**src/rtl/serial_adder_ctrl_if.sv**
```systemverilog
// Handshake and operand/result bundle for the bit-serial add/subtract controller.
// The requester uses the master modport; the controller uses the slave modport.
interface serial_adder_ctrl_if #(
  parameter int WIDTH = 8
);
  logic             start;
  logic             sub;
  logic [WIDTH-1:0] a;
  logic [WIDTH-1:0] b;
  logic             busy;
  logic             done;
  logic [WIDTH-1:0] sum;
  logic             cout;
  logic             overflow;

  modport master (
    output start, sub, a, b,
    input  busy, done, sum, cout, overflow
  );

  modport slave (
    input  start, sub, a, b,
    output busy, done, sum, cout, overflow
  );
endinterface

```
**src/rtl/serial_adder_ctrl.sv**
```systemverilog
// Bit-serial add/subtract controller: one shared full adder steps through WIDTH bits,
// LSB first, and presents a registered result with a one-cycle done pulse.
module full_adder (
  input  logic a_i,
  input  logic b_i,
  input  logic ci_i,
  output logic s_o,
  output logic co_o
);
  assign s_o  = a_i ^ b_i ^ ci_i;
  assign co_o = (a_i & b_i) | (ci_i & (a_i ^ b_i));
endmodule

module serial_adder_ctrl #(
  parameter int WIDTH = 8,
  parameter int CNT_W = $clog2(WIDTH)
) (
  input logic               clk,
  input logic               rst_n,
  serial_adder_ctrl_if.slave bus
);
  typedef enum logic [1:0] {
    S_IDLE = 2'd0,
    S_RUN  = 2'd1,
    S_DONE = 2'd2
  } state_t;

  localparam logic [CNT_W-1:0] CNT_LAST = CNT_W'(WIDTH - 1);

  state_t           state_q;
  logic [WIDTH-1:0] opa_q;
  logic [WIDTH-1:0] opb_q;
  logic [WIDTH-1:0] res_q;
  logic [WIDTH-1:0] res_d;
  logic             carry_q;
  logic [CNT_W-1:0] cnt_q;
  logic             busy_q;
  logic             done_q;
  logic [WIDTH-1:0] sum_q;
  logic             cout_q;
  logic             ovf_q;
  logic             fa_s;
  logic             fa_co;

  full_adder u_fa (
    .a_i  (opa_q[0]),
    .b_i  (opb_q[0]),
    .ci_i (carry_q),
    .s_o  (fa_s),
    .co_o (fa_co)
  );

  // Result bits enter at the MSB so the LSB-first stream lands in place after WIDTH steps.
  assign res_d = {fa_s, res_q[WIDTH-1:1]};

  always_ff @(posedge clk or negedge rst_n) begin
    if (!rst_n) begin
      state_q <= S_IDLE;
      opa_q   <= '0;
      opb_q   <= '0;
      res_q   <= '0;
      carry_q <= 1'b0;
      cnt_q   <= '0;
      busy_q  <= 1'b0;
      done_q  <= 1'b0;
      sum_q   <= '0;
      cout_q  <= 1'b0;
      ovf_q   <= 1'b0;
    end else begin
      unique case (state_q)
        S_IDLE, S_DONE: begin
          done_q <= 1'b0;
          if (bus.start) begin
            // Subtract is a + ~b + 1; the +1 comes from the preset carry.
            opa_q   <= bus.a;
            opb_q   <= bus.sub ? ~bus.b : bus.b;
            carry_q <= bus.sub;
            cnt_q   <= '0;
            busy_q  <= 1'b1;
            state_q <= S_RUN;
          end else begin
            busy_q  <= 1'b0;
            state_q <= S_IDLE;
          end
        end
        S_RUN: begin
          res_q   <= res_d;
          opa_q   <= opa_q >> 1;
          opb_q   <= opb_q >> 1;
          carry_q <= fa_co;
          cnt_q   <= cnt_q + CNT_W'(1);
          if (cnt_q == CNT_LAST) begin
            // On the MSB step carry_q is the carry into the MSB.
            sum_q   <= res_d;
            cout_q  <= fa_co;
            ovf_q   <= carry_q ^ fa_co;
            busy_q  <= 1'b0;
            done_q  <= 1'b1;
            state_q <= S_DONE;
          end
        end
        default: begin
          busy_q  <= 1'b0;
          done_q  <= 1'b0;
          state_q <= S_IDLE;
        end
      endcase
    end
  end

  assign bus.busy     = busy_q;
  assign bus.done     = done_q;
  assign bus.sum      = sum_q;
  assign bus.cout     = cout_q;
  assign bus.overflow = ovf_q;
endmodule

```
**src/flat_wrapper.sv**
```systemverilog
// flat-port wrapper written by rule: the top's interface ports become plain ports
module serial_adder_ctrl_flat 
#(
  parameter int WIDTH = 8,
  parameter int CNT_W = $clog2(WIDTH)
)
  (clk, rst_n, bus_start, bus_sub, bus_a, bus_b, bus_busy, bus_done, bus_sum, bus_cout, bus_overflow);
  serial_adder_ctrl_if #(.WIDTH(WIDTH)) bus_i ();
  input logic clk;
  input logic rst_n;
  input wire logic [$bits(bus_i.start)-1:0] bus_start;
  input wire logic [$bits(bus_i.sub)-1:0] bus_sub;
  input wire logic [$bits(bus_i.a)-1:0] bus_a;
  input wire logic [$bits(bus_i.b)-1:0] bus_b;
  output wire logic [$bits(bus_i.busy)-1:0] bus_busy;
  output wire logic [$bits(bus_i.done)-1:0] bus_done;
  output wire logic [$bits(bus_i.sum)-1:0] bus_sum;
  output wire logic [$bits(bus_i.cout)-1:0] bus_cout;
  output wire logic [$bits(bus_i.overflow)-1:0] bus_overflow;
  assign bus_i.start = bus_start;
  assign bus_i.sub = bus_sub;
  assign bus_i.a = bus_a;
  assign bus_i.b = bus_b;
  assign bus_busy = bus_i.busy;
  assign bus_done = bus_i.done;
  assign bus_sum = bus_i.sum;
  assign bus_cout = bus_i.cout;
  assign bus_overflow = bus_i.overflow;
  serial_adder_ctrl #(.WIDTH(WIDTH), .CNT_W(CNT_W)) u_core (.clk(clk), .rst_n(rst_n), .bus(bus_i));
endmodule
```
**config.mk**
```make
export PLATFORM = asap7
export DESIGN_NAME = serial_adder_ctrl_flat
export DESIGN_NICKNAME = d
export VERILOG_FILES = /design/src/rtl/serial_adder_ctrl_if.sv /design/src/rtl/serial_adder_ctrl.sv /design/src/flat_wrapper.sv
export SDC_FILE = /design/constraint.sdc
export NUM_CORES = 1
export LEC_CHECK = 0
export BUFFER_PORTS_ARGS = -buffer_cell BUFx2_ASAP7_75t_R
export CAP_MARGIN = 15
export CELL_PAD_IN_SITES_DETAIL_PLACEMENT = 1
export CELL_PAD_IN_SITES_GLOBAL_PLACEMENT = 1
export CORE_MARGIN = 1.2
export CORE_UTILIZATION = 50
export CORNER = TC
export CTS_CLUSTER_SIZE = 28
export DETAILED_ROUTE_END_ITERATION = 8
export GPL_TIMING_DRIVEN = 1
export PLACE_DENSITY_LB_ADDON = 0.1
export SLEW_MARGIN = 5
export SYNTH_ARGS = -nofsm -noshare
export SYNTH_HDL_FRONTEND = slang
export SYNTH_SLANG_ARGS = --single-unit
```
**constraint.sdc**
```tcl
# times in ps, capacitances in fF
create_clock -name clk -period 317 [get_ports clk]
set_input_delay 15.85 -clock clk [delete_from_list [all_inputs] [get_ports clk]]
set_output_delay 15.85 -clock clk [all_outputs]
set_load 0.5 [all_outputs]
```
==> results.txt <==
The period utilization was 0.866; the storage element area was 14.8 µm². In this run the deepest clock path goes through 2 buffers. The floorplan step set the die height to 9.95 µm. The tools report the final weighted congestion of routability-driven global placement as 0.519. The tools report the number of detailed-routing iterations run before antenna repair as 4.

The data required time of the critical path is 301 ps. The floorplan step defined a core boundary enclosing 54.7 µm². Dividing the detail-routed wire length by the instance count gives 1.83 µm. The reported max-cap violation count is 0, and the die width is 9.95 µm.

The logs give 0 for the final max-slew violation count and 0 for the final count of hold timing violations. The number of antenna diodes in the final layout is 0. The M3 global-route usage is 0.149, and the sequential element share of the synthesized area is 0.519. Summed over all layers, the routed wires come to 570 µm. The xor/xnor share of the synthesized area was 0.0507; the highest fanout seen on the critical path was 15. In the post-synthesis netlist, the cell with the most instances is DFFASRHQNx1_ASAP7_75t_R. In this run the number of H-tree levels came out at 2. In this run the worst setup path begins at u_core.state_q[0]. In this run, synthesis produced a sequential element count of 39. Routing usage on M4: 0.0267. The tools report the post-route DRC violation count as 0.

The startpoint identified for the worst register-to-register timing path is u_core.state_q[0]. Among all flip-flop cells after synthesis, the most frequent one is DFFASRHQNx1_ASAP7_75t_R. The total routing resource utilization after global routing is 0.0753. The largest total area in the synthesized netlist belongs to DFFASRHQNx1_ASAP7_75t_R. Top-area cell type share of the netlist area: 0.519.

The run gives 40 as the pin count of the biggest net entering global routing. The logs give 3.64 GHz for the top achievable clock speed and 99.0 µm² for the area of the die. For the fill cell instance count of the final layout, the log shows 411. The number of port buffers is 31. Setup repair after global routing left no endpoint under its margin. The M2 track utilization from global routing was 0.164.

The tools report the arrival time of the worst setup path as 259 ps. The layout cell share with drive strength beyond 1 came out at 0.287. After synthesis, the largest family of logic cells by area is compound AO/OA/AOI/OAI gates. The flow ran to the end, and the final reports show no timing, DRC or antenna violations. Global routing finished with a remaining overflow of 0. The most used routing layer was M2. Area fraction in compound gates after synthesis: 0.201. The cell count after synthesis was 177. In the final layout, the multi-input gates occupy 11.1 µm².

The number of global-route vias before repair was 1890. During I/O placement, the number of pins put on the boundary was 32. The clock transition at the register clock pins on the worst setup and hold paths after CTS was 40 ps; the path depth of the worst reg2reg path was 4.

The tools report the share of the core filled with cells in the final layout as 0.636. STA classifies the critical path startpoint as a register. The simple logic cell fraction of the synthesized area is 0.133, and the sum of negative setup slack is 0 ps. The run gives 0 as the setup-violating endpoint count in the final report. By area the synthesized netlist is led by DFFASRHQNx1_ASAP7_75t_R (52%), AO221x1_ASAP7_75t_R (7.7%), AOI21x1_ASAP7_75t_R (6.6%), AND3x1_ASAP7_75t_R (4.9%), INVx1_ASAP7_75t_R (4.9%). For the static power due to leakage, the log shows 20.1 nW. The relative slew slack is 0.466.

Counting instances in the post-synthesis netlist gives the leading cell types as DFFASRHQNx1_ASAP7_75t_R (39), INVx1_ASAP7_75t_R (32), AND3x1_ASAP7_75t_R (16), AOI21x1_ASAP7_75t_R (16), AO221x1_ASAP7_75t_R (15). The async set-or-reset flop fraction in the synthesized netlist works out to 1.00. The tools report the root buffer cell as BUFx2_ASAP7_75t_R. For the via count, the log shows 1981. The path class of the tightest hold or removal check is in2async. The critical setup path kind is reg2out.

Dividing the detail-routed via count by the number of cells gives 6.35. Counting every sink on the clock net gives 39. The floorplan has 27 rows. Worst clock skew: 6.35 ps.

Post-synthesis average cell area: 0.161 µm². The net count of the finished layout is 278. The fraction of the mapped netlist area in adder cells works out to 0.00716.

The tools report the total number of yosys warnings as 1. Maximum ir drop on the vdd rail: 0.00462 V. For the starting density of the core, the log shows 0.521. The tools report the kind of end point of the critical path as a primary output. The number of buffers inserted during clock tree synthesis was 5; the DRC marker count from the first detailed-route iteration was 89. At the pin with the least slew margin, the transition time is 171 ps. The number of distinct library cell variants in the gate-level netlist after synthesis is 29, and the HPWL reported at the end of detailed placement is 419 µm. For the worst-skew pair, the clock arrives at the later sink with an insertion delay of 55 ps. For this design the ratio of total power to cell area is 19400 mW/mm². The first global-routing pass estimated 949 µm of wire.

Remaining antenna violation count: 0. The post-synthesis to final-layout area growth was 22.2%; the total standard cell area after synthesis was 28.5 µm². TritonCTS built the clock tree. Time the worst path needs with I/O delays and setup: 274 ps.
-- per-layer routing --
metal  routed length [µm]  vias up
M2                    209     1114
M6                      0        0
M4                     51       26
M3                    283      118
M5                     26        0
M1                      -      723
M7                      0        -
-- sequential cells by signal (all words and copies together) (netlist names) --
| register | flops |
|---|---|
| u_core.bus.sum | 8 |
| u_core.opa_q | 8 |
| u_core.opb_q | 8 |
| u_core.res_q | 7 |
| u_core.cnt_q | 3 |
| u_core.bus.cout | 1 |
| u_core.bus.done | 1 |
| u_core.bus.overflow | 1 |
| u_core.carry_q | 1 |
| u_core.state_q | 1 |
-- kinds of logic after synthesis --
| logic type | count (synthesis) |
|---|---|
| flops | 39 |
| other cells | 1 |
| buf+inv | 45 |
| fa+ha+maj | 1 |
| xor+xnor | 9 |
| simple gates | 40 |
| compound gates | 42 |
-- cells in the final DEF (no fill, tap or decap), drive strengths merged, types with 2 or more instances in the layout --
cell type  Yosys  layout
AND3          16      16
AND4           9       9
AO221         15      15
AO31           2       2
AO32           2       2
AOI21         16      16
BUF           11      51
DFFASRHQN     39      39
INV           34      37
NAND2          2       2
NOR2           8       8
OA21           2       2
OA31           2       2
OR3            2       2
TIEHI          1      39
XNOR2          7       7
XOR2           2       2
-- where the power goes --
group	internal, mW	switching [mW]	leakage, nW
sequential	0.243	0.0512	6.93
clock	0.0203	0.0515	0.597
combinational	0.143	0.167	12.6
-- path summary, 6_finish.rpt --
check | to | slack [ps]
setup / recovery | bus_busy | 43
hold / removal | u_core.opa_q[7] | 2
setup reg to reg | u_core.opa_q[7] | 49
hold reg to reg | u_core.bus.sum[7] | 55
max in group asynchronous | u_core.opb_q[5] | 276
min in group clk | u_core.opb_q[1] | 3
-- worst max-delay path, cell delays in order, from the launching register on --
cell and delay (ps):
DFFASRHQNx1_ASAP7_75t_R 87, INVx1_ASAP7_75t_R 48, BUFx3_ASAP7_75t_R 43, BUFx2_ASAP7_75t_R 25
-- cell type report --
cell class | count | share of cell area
clock buffer | 5 | 0.0105
clock inverter | 3 | 0.00670
inverter | 34 | 0.0461
multi-input combinational | 92 | 0.320
sequential | 39 | 0.425
tap | 54 | 0.0452
tie | 39 | 0.0490
timing repair buffer | 46 | 0.0976
-- metrics by stage --
stage	setup WS (ps)	hold WS [ps]	instances	cell area, µm²	total power, mW
2_1_floorplan	98.2	-5.31	215	30.2	0.549
3_3_place_gp	66.2	45.1	292	33.3	0.593
3_5_place_dp	60.5	45.6	292	33.3	0.606
4_1_cts	42.2	2.80	312	34.8	0.678
5_1_grt	29.6	0.606	312	34.8	0.706
6_report	42.6	2.15	312	34.8	0.676
-- repair_timing --
action,in CTS,in global routing
endpoints found under the hold margin,48,0
gates resized for setup,0,0
setup buffers,0,0
setup endpoints to repair,0,0
hold buffers,12,0
Power figures use the tool's default switching activity.
